==> src/rtl/pad_pkg.sv <==
// -----------------------------------------------------------------------------
// pad_pkg
// Shared definitions for the pad matrix encoder.
//   state_t        : encoder FSM states (2-bit encoding)
//   NUM_PADS       : number of pad key lines
//   CODE_W         : width of the encoded key index
//   DB_CYCLES_DEF  : default debounce length in clock cycles
// -----------------------------------------------------------------------------
package pad_pkg;

    localparam int NUM_PADS      = 8;
    localparam int CODE_W        = 3;
    localparam int DB_CYCLES_DEF = 4;

    typedef enum logic [1:0] {
        IDLE     = 2'd0,
        DEBOUNCE = 2'd1,
        EMIT     = 2'd2,
        RELEASE  = 2'd3
    } state_t;

endpackage : pad_pkg

==> src/rtl/pad_sync2.sv <==
// -----------------------------------------------------------------------------
// pad_sync2
// Two-flop synchronizer, one independent chain per bit.
//   clk    : destination clock
//   rst    : asynchronous active-high reset, clears both stages to 0
//   d_i    : asynchronous input lines
//   q_o    : synchronized lines (second stage)
// -----------------------------------------------------------------------------
module pad_sync2 #(
    parameter int WIDTH = 8
) (
    input  logic             clk,
    input  logic             rst,
    input  logic [WIDTH-1:0] d_i,
    output logic [WIDTH-1:0] q_o
);

    logic [WIDTH-1:0] meta_q;
    logic [WIDTH-1:0] sync_q;

    // Each line is an unrelated asynchronous source, so each gets its own
    // chain; no attempt is made to keep bits coherent with each other.
    genvar gi;
    generate
        for (gi = 0; gi < WIDTH; gi++) begin : g_bit
            always_ff @(posedge clk or posedge rst) begin
                if (rst) begin
                    meta_q[gi] <= 1'b0;
                    sync_q[gi] <= 1'b0;
                end else begin
                    meta_q[gi] <= d_i[gi];
                    sync_q[gi] <= meta_q[gi];
                end
            end
        end
    endgenerate

    assign q_o = sync_q;

endmodule : pad_sync2

==> src/rtl/pad_encoder8.sv <==
// -----------------------------------------------------------------------------
// pad_encoder8
// 8-to-3 pad encoder: synchronizes and debounces eight key lines and emits
// one 3-bit code per press over a valid/ready handshake, then waits for all
// keys to be released (and debounced) before accepting another press.
//   clk         : system clock, rising edge
//   rst         : asynchronous active-high reset
//   D1..D8      : raw active-high key lines (D1 -> code 0, D8 -> code 7)
//   Dout        : encoded key index (lowest pressed line wins)
//   Dout_valid  : Dout holds a new press
//   Dout_ready  : consumer accepts Dout
//   Dout_multi  : more than one key was down in the accepted snapshot
//   busy        : FSM is not idle
// -----------------------------------------------------------------------------
module pad_encoder8
    import pad_pkg::*;
#(
    parameter int DB_CYCLES = DB_CYCLES_DEF,
    parameter int CNT_W     = 16
) (
    input  logic              clk,
    input  logic              rst,
    input  logic              D1,
    input  logic              D2,
    input  logic              D3,
    input  logic              D4,
    input  logic              D5,
    input  logic              D6,
    input  logic              D7,
    input  logic              D8,
    output logic [CODE_W-1:0] Dout,
    output logic              Dout_valid,
    input  logic              Dout_ready,
    output logic              Dout_multi,
    output logic              busy
);

    localparam logic [CNT_W-1:0] CNT_LAST = CNT_W'(DB_CYCLES - 1);

    // Index of the lowest set bit; scanning downward lets the lowest win.
    function automatic logic [CODE_W-1:0] enc(input logic [NUM_PADS-1:0] x);
        logic [CODE_W-1:0] r;
        r = '0;
        for (int i = NUM_PADS - 1; i >= 0; i--) begin
            if (x[i]) r = CODE_W'(i);
        end
        return r;
    endfunction

    // popcount(x) > 1 is equivalent to x having a set bit besides its lowest.
    function automatic logic multi(input logic [NUM_PADS-1:0] x);
        return (x & (x - NUM_PADS'(1))) != '0;
    endfunction

    logic [NUM_PADS-1:0] keys_raw;
    logic [NUM_PADS-1:0] keys_s;

    assign keys_raw = {D8, D7, D6, D5, D4, D3, D2, D1};

    pad_sync2 #(
        .WIDTH (NUM_PADS)
    ) u_sync (
        .clk (clk),
        .rst (rst),
        .d_i (keys_raw),
        .q_o (keys_s)
    );

    state_t              state_q, state_d;
    logic [NUM_PADS-1:0] snap_q,  snap_d;
    logic [CNT_W-1:0]    cnt_q,   cnt_d;
    logic [CODE_W-1:0]   dout_q,  dout_d;
    logic                multi_q, multi_d;
    logic                valid_q, valid_d;

    always_ff @(posedge clk or posedge rst) begin
        if (rst) begin
            state_q <= IDLE;
            snap_q  <= '0;
            cnt_q   <= '0;
            dout_q  <= '0;
            multi_q <= 1'b0;
            valid_q <= 1'b0;
        end else begin
            state_q <= state_d;
            snap_q  <= snap_d;
            cnt_q   <= cnt_d;
            dout_q  <= dout_d;
            multi_q <= multi_d;
            valid_q <= valid_d;
        end
    end

    always_comb begin
        state_d = state_q;
        snap_d  = snap_q;
        cnt_d   = cnt_q;
        dout_d  = dout_q;
        multi_d = multi_q;
        valid_d = valid_q;

        unique case (state_q)
            IDLE: begin
                if (keys_s != '0) begin
                    state_d = DEBOUNCE;
                    snap_d  = keys_s;
                    cnt_d   = '0;
                end
            end

            DEBOUNCE: begin
                if (keys_s == '0) begin
                    // Released before it settled: treat as a glitch.
                    state_d = IDLE;
                end else if (keys_s != snap_q) begin
                    // Key set still changing; restart the stability window.
                    snap_d = keys_s;
                    cnt_d  = '0;
                end else if (cnt_q == CNT_LAST) begin
                    dout_d  = enc(snap_q);
                    multi_d = multi(snap_q);
                    valid_d = 1'b1;
                    state_d = EMIT;
                end else begin
                    cnt_d = cnt_q + CNT_W'(1);
                end
            end

            EMIT: begin
                // Outputs frozen until the consumer takes the code.
                if (valid_q && Dout_ready) begin
                    valid_d = 1'b0;
                    cnt_d   = '0;
                    state_d = RELEASE;
                end
            end

            RELEASE: begin
                if (keys_s != '0) begin
                    cnt_d = '0;
                end else if (cnt_q == CNT_LAST) begin
                    state_d = IDLE;
                end else begin
                    cnt_d = cnt_q + CNT_W'(1);
                end
            end

            default: begin
                state_d = IDLE;
            end
        endcase
    end

    assign Dout       = dout_q;
    assign Dout_multi = multi_q;
    assign Dout_valid = valid_q;
    assign busy       = (state_q != IDLE);

endmodule : pad_encoder8

==> config.mk <==
export PLATFORM = asap7
export DESIGN_NAME = pad_encoder8
export DESIGN_NICKNAME = d
export VERILOG_FILES = /design/src/rtl/pad_pkg.sv /design/src/rtl/pad_sync2.sv /design/src/rtl/pad_encoder8.sv
export SDC_FILE = /design/constraint.sdc
export NUM_CORES = 1
export LEC_CHECK = 0
export CAP_MARGIN = 20
export CORE_MARGIN = 1
export CORE_UTILIZATION = 55
export CORNER = TC
export DETAILED_ROUTE_END_ITERATION = 10
export DONT_BUFFER_PORTS = 1
export PLACE_DENSITY = 0.73
export SLEW_MARGIN = 20
export SYNTH_ARGS = -nofsm -noshare
export SYNTH_HDL_FRONTEND = slang
export SYNTH_HIERARCHICAL = 1
export SYNTH_MINIMUM_KEEP_SIZE = 0
export SYNTH_SLANG_ARGS = --single-unit
export TNS_END_PERCENT = 20
==> constraint.sdc <==
# times in ps, capacitances in fF
create_clock -name clk -period 770 [get_ports clk]
set_clock_uncertainty 5 [all_clocks]
set_input_delay 115.5 -clock clk [delete_from_list [all_inputs] [get_ports clk]]
set_output_delay 115.5 -clock clk [all_outputs]
set_load 5 [all_outputs]
==> asap7_excerpts/config.mk <==
# From asap7/config.mk (excerpt)
# A value set with ?= is a default, which the design's own settings replace.
export DONT_USE_CELLS          = *x1p*_ASAP7* *xp*_ASAP7*
export DONT_USE_CELLS          += SDF* ICG*
export IO_PLACER_H             ?= M4
export IO_PLACER_V             ?= M5
export PLACE_DENSITY ?= 0.60
export MIN_ROUTING_LAYER       ?= M2
export MIN_CLK_ROUTING_LAYER   ?= M4
export MAX_ROUTING_LAYER       ?= M7
==> asap7_excerpts/tech.lef <==
# From asap7/lef/asap7_tech_1x_201209.lef (excerpt)
LAYER M2
  TYPE ROUTING ;
  DIRECTION HORIZONTAL ;
  WIDTH 0.018 ;
  PITCH 0.045 0.036 ;
END M2
LAYER M3
  TYPE ROUTING ;
  DIRECTION VERTICAL ;
  PITCH 0.036 ;
  WIDTH 0.018 ;
END M3
LAYER M4
  TYPE ROUTING ;
  DIRECTION HORIZONTAL ;
  PITCH 0.048 ;
  WIDTH 0.024 ;
END M4
LAYER M5
  TYPE ROUTING ;
  DIRECTION VERTICAL ;
  PITCH 0.048 ;
  WIDTH 0.024 ;
END M5
LAYER M6
  TYPE ROUTING ;
  DIRECTION HORIZONTAL ;
  PITCH 0.064 ;
  WIDTH 0.032 ;
END M6
LAYER M7
  TYPE ROUTING ;
  DIRECTION VERTICAL ;
  PITCH 0.064 ;
  WIDTH 0.032 ;
  TYPE ROUTING ;
  DIRECTION VERTICAL ;
END M7
# From asap7/lef/asap7sc7p5t_28_R_1x_220121a.lef (excerpt)
SITE asap7sc7p5t
  CLASS CORE ;
  SIZE 0.054 BY 0.270 ;
END asap7sc7p5t
==> asap7_excerpts/setRC.tcl <==
# From asap7/setRC.tcl (excerpt)
# Resistance in kohm and capacitance in fF, per um of wire. Final timing uses extracted values instead.
set_layer_rc -layer M2 -resistance 4.62311E-02 -capacitance 1.84542E-01
set_layer_rc -layer M3 -resistance 3.63251E-02 -capacitance 1.53955E-01
set_layer_rc -layer M4 -resistance 2.03083E-02 -capacitance 1.89434E-01
set_layer_rc -layer M5 -resistance 1.93005E-02 -capacitance 1.71593E-01
set_layer_rc -layer M6 -resistance 1.18619E-02 -capacitance 1.76146E-01
set_layer_rc -layer M7 -resistance 1.25311E-02 -capacitance 1.47030E-01
set_wire_rc -signal -resistance 3.23151E-02 -capacitance 1.73323E-01
set_wire_rc -clock -resistance 5.13971E-02 -capacitance 1.44549E-01
==> asap7_excerpts/cells.lib <==
/* Excerpt of the cell library that the flow read, with its values unchanged. Cells: for some kinds
   of gate, the type with the most total area after synthesis of the first run. It also covers part
   of the worst setup path after layout of the first run. Delay tables are given for some arcs of
   that path. Of an arc's conditions, only those that set its delay on the path are kept. All files
   have the units and conditions of the first. Everything else is left out. */
/* asap7/lib/NLDM/asap7sc7p5t_OA_RVT_TT_nldm_211120.lib.gz */
library (asap7sc7p5t_OA_RVT_TT_nldm_211120) {
  delay_model : table_lookup;
  capacitive_load_unit (1,ff);
  leakage_power_unit : "1pW";
  time_unit : "1ps";
  voltage_unit : "1V";
  nom_temperature : 25;
  nom_voltage : 0.7;
  operating_conditions (PVT_0P7V_25C) {
    process : 1;
    temperature : 25;
    voltage : 0.7;
  }
  lu_table_template (delay_template_7x7_x1) {
    variable_1 : input_net_transition;
    variable_2 : total_output_net_capacitance;
  }
  cell (OA211x2_ASAP7_75t_R) {
    area : 0.11664;
    pin (Y) {
      direction : output;
      function : "(A1 * B * C) + (A2 * B * C)";
      timing () {
        related_pin : "C";
        timing_sense : positive_unate;
        timing_type : combinational;
        when : "(A1 * A2 * B)";
        cell_fall (delay_template_7x7_x1) {
          index_1 ("5, 10, 20, 40, 80, 160, 320");
          index_2 ("1.44, 2.88, 5.76, 11.52, 23.04, 46.08, 92.16");
          values ( \
            "37.0058, 41.0607, 47.5157, 58.1901, 77.7215, 115.512, 190.652", \
            "38.6479, 42.7264, 49.1665, 59.8445, 79.4002, 117.215, 192.336", \
            "42.104, 46.1781, 52.5883, 63.3702, 82.926, 120.724, 195.861", \
            "49.774, 53.8421, 60.2916, 71.0875, 90.6308, 128.458, 203.58", \
            "64.0913, 68.2256, 74.6866, 85.4773, 104.973, 142.811, 217.838", \
            "86.499, 91.0953, 98.195, 109.334, 129.061, 166.855, 241.953", \
            "118.42, 123.889, 131.769, 143.737, 163.894, 201.632, 276.585" \
          );
        }
      }
    }
    pin (A1) {
      direction : input;
      capacitance : 0.488092;
    }
    pin (A2) {
      direction : input;
      capacitance : 0.516908;
    }
    pin (B) {
      direction : input;
      capacitance : 0.393812;
    }
    pin (C) {
      direction : input;
      capacitance : 0.404454;
    }
  }
  cell (OAI21x1_ASAP7_75t_R) {
    area : 0.11664;
    leakage_power () {
      value : 140.085;
    }
    pin (Y) {
      direction : output;
      function : "(!A1 * !A2) + (!B)";
    }
    pin (A1) {
      direction : input;
      capacitance : 1.1124;
    }
    pin (A2) {
      direction : input;
      capacitance : 0.952497;
    }
    pin (B) {
      direction : input;
      capacitance : 1.25069;
    }
  }
}
/* asap7/lib/NLDM/asap7sc7p5t_SEQ_RVT_TT_nldm_220123.lib */
library (asap7sc7p5t_SEQ_RVT_TT_nldm_220123) {
  cell (DFFASRHQNx1_ASAP7_75t_R) {
    area : 0.37908;
    leakage_power () {
      value : 288.555;
    }
    pin (QN) {
      direction : output;
      function : "IQN";
    }
    pin (CLK) {
      direction : input;
      capacitance : 0.462899;
    }
    pin (D) {
      direction : input;
      capacitance : 0.561679;
    }
    pin (RESETN) {
      direction : input;
      capacitance : 0.73979;
    }
    pin (SETN) {
      direction : input;
      capacitance : 1.07945;
    }
    ff (IQN,IQNN) {
      clear : "!SETN";
      clocked_on : "CLK";
      next_state : "!D";
      preset : "!RESETN";
    }
  }
}
/* asap7/lib/NLDM/asap7sc7p5t_SIMPLE_RVT_TT_nldm_211120.lib.gz */
library (asap7sc7p5t_SIMPLE_RVT_TT_nldm_211120) {
  lu_table_template (delay_template_7x7_x1) {
    variable_1 : input_net_transition;
    variable_2 : total_output_net_capacitance;
  }
  cell (NAND2x1_ASAP7_75t_R) {
    area : 0.08748;
    leakage_power () {
      value : 91.2355;
    }
    pin (Y) {
      direction : output;
      function : "(!A) + (!B)";
    }
    pin (A) {
      direction : input;
      capacitance : 0.990183;
    }
    pin (B) {
      direction : input;
      capacitance : 0.990331;
    }
  }
  cell (OR5x1_ASAP7_75t_R) {
    area : 0.11664;
    pin (Y) {
      direction : output;
      function : "(A) + (B) + (C) + (D) + (E)";
      timing () {
        related_pin : "D";
        timing_sense : positive_unate;
        timing_type : combinational;
        cell_fall (delay_template_7x7_x1) {
          index_1 ("5, 10, 20, 40, 80, 160, 320");
          index_2 ("0.72, 1.44, 2.88, 5.76, 11.52, 23.04, 46.08");
          values ( \
            "44.6908, 49.2115, 56.4954, 68.3549, 88.8618, 127.063, 201.907", \
            "45.8259, 50.3696, 57.6235, 69.4994, 90.048, 128.197, 203.048", \
            "47.8468, 52.3726, 59.6515, 71.5095, 92.0576, 130.219, 205.047", \
            "51.3961, 55.9351, 63.1926, 75.0521, 95.6129, 133.757, 208.621", \
            "56.8545, 61.5112, 68.937, 80.9289, 101.544, 139.736, 214.59", \
            "64.6444, 69.4907, 77.1637, 89.4684, 110.467, 149.096, 224.027", \
            "76.0607, 81.3462, 89.5397, 102.439, 123.923, 162.694, 238.036" \
          );
        }
      }
    }
    pin (A) {
      direction : input;
      capacitance : 0.516661;
    }
    pin (B) {
      direction : input;
      capacitance : 0.469667;
    }
    pin (C) {
      direction : input;
      capacitance : 0.468006;
    }
    pin (D) {
      direction : input;
      capacitance : 0.468636;
    }
    pin (E) {
      direction : input;
      capacitance : 0.505944;
    }
  }
}
# Word-level counts from Yosys, hierarchy flattened
# Index checks and enable logic that the tools add are counted.
[word_totals]
reg_bits = 47
inputBits = 11
output_inout_bits = 6
elab_cells = 87
[op_classes]
n_addsub = 2
n_eq_ne = 15
mux = 32
n_bitwise = 3
reduce_logical = 13
[ops]
columns = ["cell", "count"]
rows = [
  ["16-bit 2-to-1 mux", 6],
  ["16-bit one-hot mux with 4 select lines", 1],
  ["3-bit 2-to-1 mux", 8],
  ["8-bit 2-to-1 mux", 3],
  ["16-bit by 1-bit adder with 16-bit output (second input constant)", 1],
  ["16-bit by 2-bit == test with 1-bit output (second input constant)", 1],
  ["2-bit inequality test (second input constant)", 8],
  ["8-bit one-hot mux with 2 select lines", 1],
  ["8-bit nonzero test", 2],
  ["2-bit 2-to-1 mux", 7],
  ["8-bit AND", 1],
  ["8-bit zero test", 1],
  ["8-bit inequality test", 1],
  ["2-bit one-hot mux with 4 select lines", 1],
  ["4-bit AND reduction", 2],
  ["8-bit by 1-bit subtractor with 8-bit output (second input constant)", 1],
  ["3-bit inequality test (second input constant)", 2],
  ["6-bit AND reduction", 1],
  ["2-bit nonzero test", 3],
  ["5-bit AND reduction", 1],
  ["2-bit == test (second input constant)", 2],
  ["1-bit 2-to-1 mux", 4],
  ["3-bit AND reduction", 1],
  ["2-bit by 1-bit == test with 1-bit output (second input constant)", 1],
  ["4 further kinds", 5],
]

# Logic depth before layout (Yosys ltp)
# Gate-level depths: netlist of the first run.
[logic_depth]
depth_word = 8
mapped_depth = 9

# Hierarchy
# The synthesis of the first run kept the hierarchy.
[modules_own_cells]
columns = ["mod", "n_inst", "cells_each", "area_each_um2"]
rows = [
  ["pad_encoder8", 1, 184, 27.235],
  ["pad_sync2", 1, 34, 7.348],
]

# Least setup slack after synthesis of the first run
# No wires, ideal clock.
[synth_timing]
kind = "input to register"
startpoint = "input Dout_ready"
endpoint = "register cnt_q[12]"
setup_time_ps = 18.5
arrival_ps = 350.7
required_ps = 746.5
setup_slack_ps = 395.8
path_stages = 8
n_path_buf = 2
path_cell_list = "INVx1 -> OA211x2 -> OR5x1 -> BUFx3 -> OR5x1 -> BUFx6f -> XOR2x2 -> AND2x4"
[synth_via]
elab_chain_len = 3
[synth_rtl]
columns = ["item", "line_no", "source"]
rows = [
  ["start, declared", "pad_encoder8.sv:33", "input logic Dout_ready,"],
  ["1-bit logical AND", "pad_encoder8.sv:131", "if (valid_q && Dout_ready) begin"],
  ["2-bit inequality test (no line)", "n/a", ""],
  ["3-bit AND reduction (no line)", "n/a", ""],
  ["end signal, assigned", "pad_encoder8.sv:87", "cnt_q <= cnt_d;"],
  ["end, declared", "pad_encoder8.sv:71", "logic [CNT_W-1:0] cnt_q, cnt_d;"],
]
# No other way between the ends.
# A chain may end at the register's enable or synchronous reset.

# Final worst setup path of the first run
[layout_timing]
startpoint = "register state_q[1]"
endpoint = "register cnt_q[12]"
[layout_via]
elab_chain_len = 3
elab_cells_between_ends = 9
classes_between = "eq/ne: 6; mux: 1; reduce/logical: 2"
[layout_rtl]
columns = ["item", "line_no", "source"]
rows = [
  ["start, declared", "pad_encoder8.sv:69", "state_t state_q, state_d;"],
  ["start signal, assigned", "pad_encoder8.sv:85", "state_q <= state_d;"],
  ["2-bit by 1-bit == test with 1-bit output, or another cell as far along", "pad_encoder8.sv:102", "unique case (state_q)"],
  ["2-bit inequality test (no line)", "n/a", ""],
  ["3-bit AND reduction (no line)", "n/a", ""],
]
# Several ways; a longest one is shown, not always the timed one.

# The excerpt's cells in the synthesized netlist of the first run
[synth_cells_by_type]
columns = ["lib_cell", "count", "area_um2"]
rows = [
  ["DFFASRHQNx1", 47, 17.817],
  ["NAND2x1", 20, 1.750],
  ["OAI21x1", 13, 1.516],
  ["OA211x2", 6, 0.700],
  ["OR5x1", 3, 0.350],
  ["other types (28)", 129, 12.451],
  ["all cells", 218, 34.584],
]

# Cell delays on the worst setup path of the routed design of the first run
# With extracted wires. A load is pins plus wire; the timer also models wire resistance, so a delay can differ from the table's value at that load.
[layout_path_start]
kind = "register to register"
launch_clock_arrival_ps = 56.8
[layout_path_arcs]
columns = ["lib_cell", "arc", "edge_in_out", "input_wire_delay_ps", "in_slew_ps", "fanout", "load_fF", "cell_delay_ps", "t_out_ps"]
rows = [
  ["DFFASRHQNx1", "CLK -> QN", "rise -> rise", 0.0, 44.0, 8, 9.50, 105.8, 162.6],
  ["INVx5", "A -> Y", "rise -> fall", 1.1, 98.7, 3, 2.52, 15.3, 179.1],
  ["OA211x2", "C -> Y", "fall -> fall", 0.2, 19.3, 4, 3.28, 46.7, 225.9],
  ["OR5x1", "D -> Y", "fall -> fall", 0.3, 22.5, 8, 5.97, 71.9, 298.1],
  ["OR5x1", "C -> Y", "fall -> fall", 1.1, 54.5, 8, 7.09, 80.6, 379.8],
  ["XOR2x2", "B -> Y", "fall -> rise", 0.7, 62.0, 1, 1.17, 47.5, 427.9],
  ["AND2x4", "B -> Y", "rise -> rise", 0.1, 12.3, 1, 0.65, 18.2, 446.2],
]
[layout_capture]
arrival_ps = 446.3
required_ps = 806.6
setup_slack_ps = 360.4

==> metrics.txt, run 1 <==
library cell used as clock root buffer=BUFx2; distinct cell type count of the synthesized netlist=33; slack of the worst reg-to-reg path=360 ps; cell types occupying the most area after synthesis=DFFASRHQNx1 (52%), NAND2x1 (5.1%), OAI21x1 (4.4%), XNOR2x2 (3.7%), INVx3 (3.6%); Max-slew headroom=56.3%; CP endpoint kind=register; maximum fanout encountered on the critical timing path=8; total power consumption of the routed design=99.6 uW; final net count=271; post-cts repair resize count=0; data required time of the worst path=807 ps; number of top-level pins=17; worst hold path class=input port to register; post-CTS setup buffers=0; placed cell areas=37.3 um2; Congestion Overflow GR=0; fraction of synthesized cell area taken by the top area cell type=51.5%; share of the synthesized area in compound gates (AO/OA/AOI/OAI)=14.2%; pwr/cell area=2620 mW/mm2; final hold violations=0; Primary FF master, synth=DFFASRHQNx1; async set or reset register ratio after synthesis=100%; Maximum Capacitance Violations=0; sequential element share of the synthesized area=51.5%; worst hold path depth=0; status=finished, final reports clean; routability cong.=0.558; Hold Buf Count CTS=0; height of the die=9.93 um; worst skew pair latency=57 ps; area growth from synthesis to layout=9.99%; maximum achievable frequency=2440 MHz; count of H-tree levels built during CTS=2; number of clock sinks seen by CTS=47; simple-gate share of the synthesized area=18.6%; die footprint=98.6 um2; fill cell total of the finished layout=333; routed wire length=467 um; endpoint of the most critical register-to-register path=cnt_q[12]$_DFFE_PP0P_; Die Wd=9.93 um; critical path arrival=446 ps; number of buffers inserted by port buffering=0; CP startpoint kind=register; Period Utilization, post-route=53.2%; starting utilization of the core area=56.0%; TritonCTS buffer count=5; adder-cell area share of the yosys netlist=0.759%; unrepaired setup endpoints after global routing=no; Avg Cell Area, Syn=0.159 um2; Avg Vias per Cell=6.07; largest net degree at the start of global routing=32; area taken by flip-flops and latches=17.8 um2; antenna viol nets, final=0; routed via count=1937; DRC violations left=0; count of synthesis-stage warnings from yosys=33; Final Core Density=61.6%; number of non-filler instances in the completed layout=319; post-synthesis register bit count=47; detailed placer's ending HPWL=348 um; cell with the most instances after synthesis=DFFASRHQNx1; largest voltage drop on the vdd net=599 uV; clock tree from TritonCTS=built; synthesized area=34.6 um2; Std-Cell Rows=29; xor/xnor cell area share of the yosys netlist=6.03%; leakage power figure=25.5 nW; worst flop-to-flop path startpoint=state_q[1]$_DFFE_PP0P_; proportion of layout cells with a drive suffix above 1=28.7%; detailed-routing iteration count for the pre-antenna-repair pass=3; Placed Cells incl. Taps=311; summed area of non-filler cells in the final layout=38.0 um2; area of the core region=61.7 um2; first-pass GRT wire length=819 um; all-layer global routing usage=6.40%; multi-input gate area in the final layout=13.7 um2; number of cells traversed by the worst register-to-register path=6; dominant cell type by area after synthesis=DFFASRHQNx1; start point of the worst hold path=D4; clock slew at the register clock pins of the worst setup and hold paths=44 ps; final count of pins violating max slew=0; via count of the first global-routing pass=1823; Critical Setup Path Class=register to register; drt wl/cell=1.46 um; final count of negative-setup-slack endpoints=0; worst-case clock buffer depth=2; shortest clock period the worst path allows after layout=410 ps; Gate Count Post-Synth=218; Antenna Diode Count=0; top cells by instance count after synthesis=DFFASRHQNx1 (47), NAND2x1 (20), INVx3 (17); setup TNS=0 ps; largest family of logic cells by synthesized area=simple AND/OR/NAND/NOR gates; 1st-iter DRT viols=23; Worst Hold Path EP=u_sync/meta_q[3]$_DFF_PP0_; worst slew pin tran=140 ps
-- routing by layer --
metal | vias up | global-route usage, % | routed length (um)
M7 | - | 0 | 0
M6 | 0 | 0 | 0
M5 | 0 | 1.68 | 6
M4 | 7 | 2.52 | 41
M3 | 77 | 12.4 | 234
M2 | 1100 | 14.8 | 184
M1 | 753 | - | -
-- how the worst max path moves through the flow --
| stage | from | to | slack, ps | cells after the start |
|---|---|---|---|---|
| after detailed placement | Dout_ready | cnt_q[12]$_DFFE_PP0P_ | 371 | 6 |
| after floorplan | Dout_ready | cnt_q[12]$_DFFE_PP0P_ | 396 | 8 |
| final | state_q[1]$_DFFE_PP0P_ | cnt_q[12]$_DFFE_PP0P_ | 360 | 6 |
| after CTS | state_q[1]$_DFFE_PP0P_ | cnt_q[12]$_DFFE_PP0P_ | 362 | 6 |
| after global placement | Dout_ready | cnt_q[12]$_DFFE_PP0P_ | 374 | 6 |
| after global routing | state_q[1]$_DFFE_PP0P_ | cnt_q[12]$_DFFE_PP0P_ | 352 | 6 |
-- cell type report --
class	count	share of cell area (%)
Clock inverter	2	0.460
Timing Repair Buffer	1	0.230
Inverter	32	5.14
Tie cell	47	5.40
Sequential cell	47	46.8
Clock buffer	6	1.49
Tap cell	58	4.45
Multi-Input combinational cell	126	36.0
-- sequential cells by signal, summed over array words and instances (netlist names) --
signal / flops
Dout: 3
Dout_multi: 1
u_sync/meta_q: 8
cnt_q: 16
Dout_valid: 1
u_sync/q_o: 8
snap_q: 8
state_q: 2
-- critical path, stage by stage, from the launching register on --
cell and delay (ps):
DFFASRHQNx1 106, INVx5 15, OA211x2 47, OR5x1 72
OR5x1 81, XOR2x2 47, AND2x4 18
-- report_power, final --
group	total [mW]	switching [mW]	internal, mW
combinational	0.00956	0.00544	0.00410
sequential	0.0530	0.00269	0.0503
clock	0.0370	0.0237	0.0134
total	0.0996	0.0318	0.0678
-- per-stage QoR --
| stage | setup WS (ps) | hold WS [ps] |
|---|---|---|
| 4_1_cts | 362 | 26.0 |
| 5_1_grt | 352 | 21.4 |
| 3_5_place_dp | 371 | 47.3 |
| 6_report | 360 | 27.4 |
| 2_1_floorplan | 396 | 46.4 |
| 3_3_place_gp | 374 | 46.5 |
-- cell families after synthesis --
| logic type | after synthesis |
|---|---|
| simple gates | 68 |
| flops | 47 |
| compound gates | 43 |
| buf+inv | 43 |
| xor+xnor | 13 |
| fa+ha+maj | 2 |
| other cells | 2 |
-- cell usage in the layout, fill, tap and decap left out, types with 6 or more instances in the layout --
| cell type | synthesis | layout |
|---|---|---|
| XNOR2x2 | 8 | 8 |
| OA211x2 | 6 | 6 |
| DFFASRHQNx1 | 47 | 47 |
| AND3x1 | 8 | 8 |
| OAI21x1 | 13 | 13 |
| OA21x2 | 11 | 11 |
| OR4x1 | 6 | 6 |
| INVx3 | 17 | 17 |
| AND2x2 | 7 | 7 |
| TIEHIx1 | 2 | 47 |
| NAND2x1 | 20 | 20 |
| INVx1 | 14 | 14 |
| AND4x1 | 6 | 6 |
No activity file was read; power rests on OpenSTA's default activity.
==> run 2: changes to the inputs <==
--- a/config.mk
+++ b/config.mk
@@ -11,7 +11,7 @@
 export CORNER = TC
 export DETAILED_ROUTE_END_ITERATION = 10
 export DONT_BUFFER_PORTS = 1
-export PLACE_DENSITY = 0.73
+export PLACE_DENSITY = 0.76
 export SLEW_MARGIN = 20
 export SYNTH_ARGS = -nofsm -noshare
 export SYNTH_HDL_FRONTEND = slang
==> constraint.sdc (replaced) <==
# times in ps, capacitances in fF
create_clock -name clk -period 340 [get_ports clk]
set_clock_uncertainty 5 [all_clocks]
set_input_delay 51 -clock clk [delete_from_list [all_inputs] [get_ports clk]]
set_output_delay 51 -clock clk [all_outputs]
set_load 5 [all_outputs]
==> run 2 against run 1 <==
Register-to-register slack lost 350 ps. Global-route usage grew 0.27 points. Critical path type unchanged. Clock-buffer cell count is the same. Total power grew 130%. Final area grew 10%. Routed wire length grew 8.1%.
==> metrics.txt, run 2 (synthesis results as in run 1) <==
Std-Cell Rows=29 (unchanged); Maximum Capacitance Violations=0 (unchanged); final count of negative-setup-slack endpoints=0 (unchanged); drt wl/cell=1.38 um (-5.7%); number of top-level pins=17 (unchanged); flip-flop count of the largest register, all copies and words added=16 (unchanged); final count of pins violating max slew=0 (unchanged); Critical Setup Path Class=register to register; final hold violations=0 (unchanged); placed cell areas=39.1 um2 (+4.8%); number of clock sinks seen by CTS=47 (unchanged); largest net degree at the start of global routing=17 (-47%); number of cells traversed by the worst register-to-register path=7 (+1); routability cong.=0.538 (-3.6%); M4 GRT Util=2.36% (-0.17 points); worst slew pin tran=145 ps (+4.91 ps); maximum achievable frequency=3030 MHz (+24%); Final Core Density=67.8% (+6.1 points); total power consumption of the routed design=232 uW (+130%); TritonCTS buffer count=5 (unchanged); Period Utilization, post-route=97.2% (+44 points); layer with the highest usage after global routing=M2; final net count=318 (+17%); status=finished, final reports clean; routed via count=2136 (+10%); 1st-iter DRT viols=33 (+43%); CP startpoint kind=register; area growth from synthesis to layout=21.0%; Avg Vias per Cell=5.84 (-3.9%); Die Wd=9.93 um (unchanged); summed area of non-filler cells in the final layout=41.8 um2 (+10%); worst hold path class=input port to async pin; area of the core region=61.7 um2 (unchanged); clock tree from TritonCTS=built; clock slew at the register clock pins of the worst setup and hold paths=44 ps (about the same); detailed placer's ending HPWL=374 um (+7.4%); CP endpoint kind=register; Congestion Overflow GR=0 (unchanged); largest voltage drop on the vdd net=1860 uV (+210%); via count of the first global-routing pass=1992 (+9.3%); routed wire length=505 um (+8.1%); worst skew pair latency=57 ps (about the same); GR Layer Usage M3=13.8% (+1.3 points); count of H-tree levels built during CTS=2 (unchanged); data required time of the worst path=380 ps (-427 ps); slack of the worst reg-to-reg path=10 ps (-351 ps); proportion of layout cells with a drive suffix above 1=40.3% (+12 points); pwr/cell area=5550 mW/mm2 (+110%); DRC violations left=0 (unchanged); first-pass GRT wire length=862 um (+5.3%); detailed-routing iteration count for the pre-antenna-repair pass=4 (+1); unrepaired setup endpoints after global routing=no; number of buffers inserted by port buffering=0 (unchanged); height of the die=9.93 um (unchanged); top register by number of flip-flops=cnt_q; commonest cells after routing, fill and taps aside=DFFASRHQNx1 (47), TIEHIx1 (47), BUFx2 (32); M2 demand-to-capacity share in global routing=14.7% (-0.067 points); maximum fanout encountered on the critical timing path=7 (-1); library cell used as clock root buffer=BUFx2; fill cell total of the finished layout=316 (-5.1%); Max-slew headroom=54.8% (-1.5 points); leakage power figure=30.8 nW (+21%); antenna viol nets, final=0 (unchanged); all-layer global routing usage=6.67% (+0.27 points); die footprint=98.6 um2 (unchanged); shortest clock period the worst path allows after layout=330 ps (-79.1 ps); critical path arrival=370 ps (-76 ps); starting utilization of the core area=56.0% (unchanged); worst-case clock buffer depth=2 (unchanged); Antenna Diode Count=0 (unchanged)
==> run 2: where the power goes <==
group | internal (mW) | leakage (nW) | switching, mW | total [mW]
Sequential | 0.114 | 7.68 | 0.00338 | 0.117
Clock | 0.0283 | 0.810 | 0.0538 | 0.0821
Combinational | 0.0156 | 22.4 | 0.0172 | 0.0328
Total | 0.158 | 30.8 | 0.0744 | 0.232
==> run 2: worst max-delay path: stages, from the launching register on <==
cell,delay [ps]
DFFASRHQNx1,80
INVx5,12
OA211x2,39
OR5x1,52
BUFx3,28
OR4x1,45
XOR2x2,38
AND2x2,19
==> run 2: area by class of cell <==
cell class / count / area [um2] / area share [%]
flip-flops and latches: 47 / 17.8 / 42.6
multi-input cells: 126 / 13.7 / 32.8
repair buffers: 48 / 3.86 / 9.24
tie cells: 47 / 2.06 / 4.91
inverters: 32 / 1.95 / 4.67
well taps: 58 / 1.69 / 4.04
clock buffers: 6 / 0.539 / 1.29
clock inverters: 2 / 0.190 / 0.453
==> run 2: what timing repair did <==
action,in CTS,in global routing
gates cloned,0,0
endpoints found under the setup margin,2,5
pin swaps,2,3
endpoints found under the hold margin,38,1
setup buffers,0,0
gates resized for setup,1,1
hold buffers,26,1
==> run 2: worst paths after layout <==
check | end | startpoint
min in group clk | u_sync/meta_q[5]$_DFF_PP0_ | D6
setup reg to reg | cnt_q[10]$_DFFE_PP0P_ | state_q[1]$_DFFE_PP0P_
hold reg to reg | u_sync/q_o[2]$_DFF_PP0_ | u_sync/meta_q[2]$_DFF_PP0_
max in group asynchronous | cnt_q[14]$_DFFE_PP0P_ | rst
hold / removal | u_sync/meta_q[4]$_DFF_PP0_ | rst
setup / recovery | cnt_q[10]$_DFFE_PP0P_ | state_q[1]$_DFFE_PP0P_
==> run 2: stage by stage <==
| step | instances | hold WS (ps) | setup TNS [ps] | setup WS [ps] |
|---|---|---|---|---|
| final | 366 | 11.0 | 0 | 9.53 |
| after global routing | 366 | 8.66 | 0 | 2.17 |
| after global placement | 331 | 35.7 | 0 | 7.15 |
| after floorplan | 263 | 35.6 | -6.28 | -6.28 |
| after CTS | 365 | 0.488 | 0 | 0.429 |
| after detailed placement | 331 | 35.7 | 0 | 3.84 |
==> run 2: layer usage <==
layer,up-vias,wire [um]
M7,-,0
M6,0,0
M5,0,8
M4,8,45
M1,847,-
M3,93,261
M2,1188,190
==> run 3: changes to the inputs <==
--- a/config.mk
+++ b/config.mk
@@ -12,6 +12,7 @@
 export DETAILED_ROUTE_END_ITERATION = 10
 export DONT_BUFFER_PORTS = 1
 export PLACE_DENSITY = 0.76
+export SETUP_SLACK_MARGIN = 50.0
 export SLEW_MARGIN = 20
 export SYNTH_ARGS = -nofsm -noshare
 export SYNTH_HDL_FRONTEND = slang
==> run 3 against run 2 <==
Clock-buffer cell count down 1. Cell count up 1.6%. Total power up 0.15%. Sequential power about the same. First-iteration DRC count down 21%. Non-clock buffer count up 6. Largest cell class unchanged. Die area unchanged. Critical path depth up 1. Combinational power about the same. Utilization up 1.3 points. Critical endpoint is now cnt_q[1]$_DFFE_PP0P_.
==> metrics.txt, run 3 (synthesis results as in run 1) <==
first-pass GRT wire length=856 um (-0.70%); largest net degree at the start of global routing=20 (+3); final count of pins violating max slew=0 (unchanged); top register by number of flip-flops=cnt_q; area of the core region=61.7 um2 (unchanged); leakage power figure=32.5 nW (+5.2%); worst setup timing slack at the placement stage=11.0 ps (+7.16 ps); final hold violations=0 (unchanged); die footprint=98.6 um2 (unchanged); via count of the first global-routing pass=1930 (-3.1%); Period Utilization, post-route=95.5% (-1.7 points); largest voltage drop on the vdd net=1690 uV (-9.2%); layer with the highest usage after global routing=M2; shortest clock period the worst path allows after layout=325 ps (-5.85 ps); pwr/cell area=5450 mW/mm2 (-1.8%); Std-Cell Rows=29 (unchanged); worst hold margin=3.97 ps (-7.06 ps); cell type group with the largest total delay on the critical path=simple AND/OR/NAND/NOR gates; maximum achievable frequency=3080 MHz (+1.8%); clock slew at the register clock pins of the worst setup and hold paths=51 ps (+7 ps); count of H-tree levels built during CTS=2 (unchanged); Antenna Diode Count=0 (unchanged); Congestion Overflow GR=0 (unchanged); Critical Setup Path Class=register to register; height of the die=9.93 um (unchanged); Slowest cell on crit path=DFFASRHQNx1; worst skew pair latency=60 ps (+3 ps); commonest cells after routing, fill and taps aside=DFFASRHQNx1 (47), TIEHIx1 (47), BUFx2 (32); starting utilization of the core area=56.0% (unchanged); Avg Vias per Cell=5.81 (-0.46%); worst-case clock buffer depth=2 (unchanged); number of buffers inserted by port buffering=0 (unchanged); status=finished, final reports clean; library cell used as clock root buffer=BUFx2; routed via count=2161 (+1.2%); final net count=324 (+1.9%); DRC violations left=0 (unchanged); number of clock sinks seen by CTS=47 (unchanged); worst hold path class=input port to async pin; routability cong.=0.544 (+1.1%); number of top-level pins=17 (unchanged); CP cell instances=INVx3 > XNOR2x2 > OR4x1 > OR5x1 > BUFx3 > OAI21x1 > BUFx6f > OA211x2; worst slew pin tran=173 ps (+28.5 ps); slack of the critical path=15.4 ps (+5.85 ps); 1st-iter DRT viols=26 (-21%); routed wire length=498 um (-1.4%); Die Wd=9.93 um (unchanged); flip-flop count of the largest register, all copies and words added=16 (unchanged); clock tree from TritonCTS=built; area growth from synthesis to layout=23.4%; highest cell delay on the worst timing path=73 ps (-6 ps); final count of negative-setup-slack endpoints=0 (unchanged); drt wl/cell=1.34 um (-3.0%); TritonCTS buffer count=5 (unchanged); unrepaired setup endpoints after global routing=yes; detailed-routing iteration count for the pre-antenna-repair pass=2 (-2); all-layer global routing usage=6.58% (-0.088 points); Max-slew headroom=45.8% (-8.9 points); M2 demand-to-capacity share in global routing=15.3% (+0.54 points); CP startpoint kind=register; Maximum Capacitance Violations=0 (unchanged); antenna viol nets, final=0 (unchanged); data required time of the worst path=377 ps (-3 ps); critical path arrival=361 ps (-9 ps); detailed placer's ending HPWL=355 um (-4.9%); maximum fanout encountered on the critical timing path=15 (+8); proportion of layout cells with a drive suffix above 1=41.1% (+0.82 points); GR Layer Usage M3=13.0% (-0.73 points); CP endpoint kind=register; buffering stage count on the worst path with inverters included=3 (+1); M4 GRT Util=2.23% (-0.12 points)
## run 3: cell count changes in the layout (fill, tap and decap cells not counted), sizes merged
cell,delta
BUF,+5
CKINVDC,+1
## run 3: repair_timing
action                                  in CTS  in global routing
hold buffers                                27                  0
resized for setup                            6                  0
setup buffers                                2                  2
cloned                                       1                  0
pin swaps                                   10                  2
hold endpoints to repair                    25                  0
endpoints found under the setup margin      31                 31
## run 3: worst paths after layout
kind | start | endpoint | slack, ps | cells past startpoint
worst max-delay path | u_sync/q_o[5]$_DFF_PP0_ | cnt_q[1]$_DFFE_PP0P_ | 15 | 8
worst min register to register | u_sync/meta_q[2]$_DFF_PP0_ | u_sync/q_o[2]$_DFF_PP0_ | 44 | 1
min in group clk | D6 | u_sync/meta_q[5]$_DFF_PP0_ | 10 | 3
worst max register to register | u_sync/q_o[5]$_DFF_PP0_ | cnt_q[1]$_DFFE_PP0P_ | 15 | 8
max in group asynchronous | rst | cnt_q[14]$_DFFE_PP0P_ | 230 | 2
worst min-delay path | rst | snap_q[5]$_DFFE_PP0P_ | 4 | 1
## run 3: power breakdown
group | leakage [nW] | total (mW) | switching (mW) | internal (mW)
clock network | 0.765 | 0.0826 | 0.0608 | 0.0217
registers | 7.68 | 0.117 | 0.00338 | 0.114
logic | 24.0 | 0.0328 | 0.0171 | 0.0157
total | 32.5 | 0.233 | 0.0813 | 0.151
## run 3: final cells by class
| type | count | area [um2] |
|---|---|---|
| fill | 313 | 19.1 |
| clock buffer | 5 | 0.365 |
| timing repair buffer | 54 | 4.53 |
| tap | 58 | 1.69 |
| tie | 47 | 2.06 |
| inverter | 32 | 1.95 |
| clock inverter | 3 | 0.539 |
| multi-input combinational | 126 | 13.7 |
| sequential | 47 | 17.8 |
## run 3: metal layers
| layer | routed length [um] | vias to the layer above |
|---|---|---|
| M6 | 0 | 0 |
| M7 | 0 | - |
| M3 | 243 | 74 |
| M5 | 7 | 0 |
| M4 | 39 | 6 |
| M2 | 207 | 1222 |
| M1 | - | 859 |
## run 3: stage by stage
stage / area (um2) / util, % / power, mW / std cells / TNS (ps)
floorplan: 36.6 / - / 0.145 / 263 / -5.99
global placement: 39.2 / 63.6 / 0.148 / 332 / 0
detailed placement: 39.2 / 63.6 / 0.149 / 332 / 0
CTS: 42.5 / 68.8 / 0.233 / 370 / 0
global route: 42.7 / 69.1 / 0.240 / 372 / 0
finish: 42.7 / 69.1 / 0.233 / 372 / 0
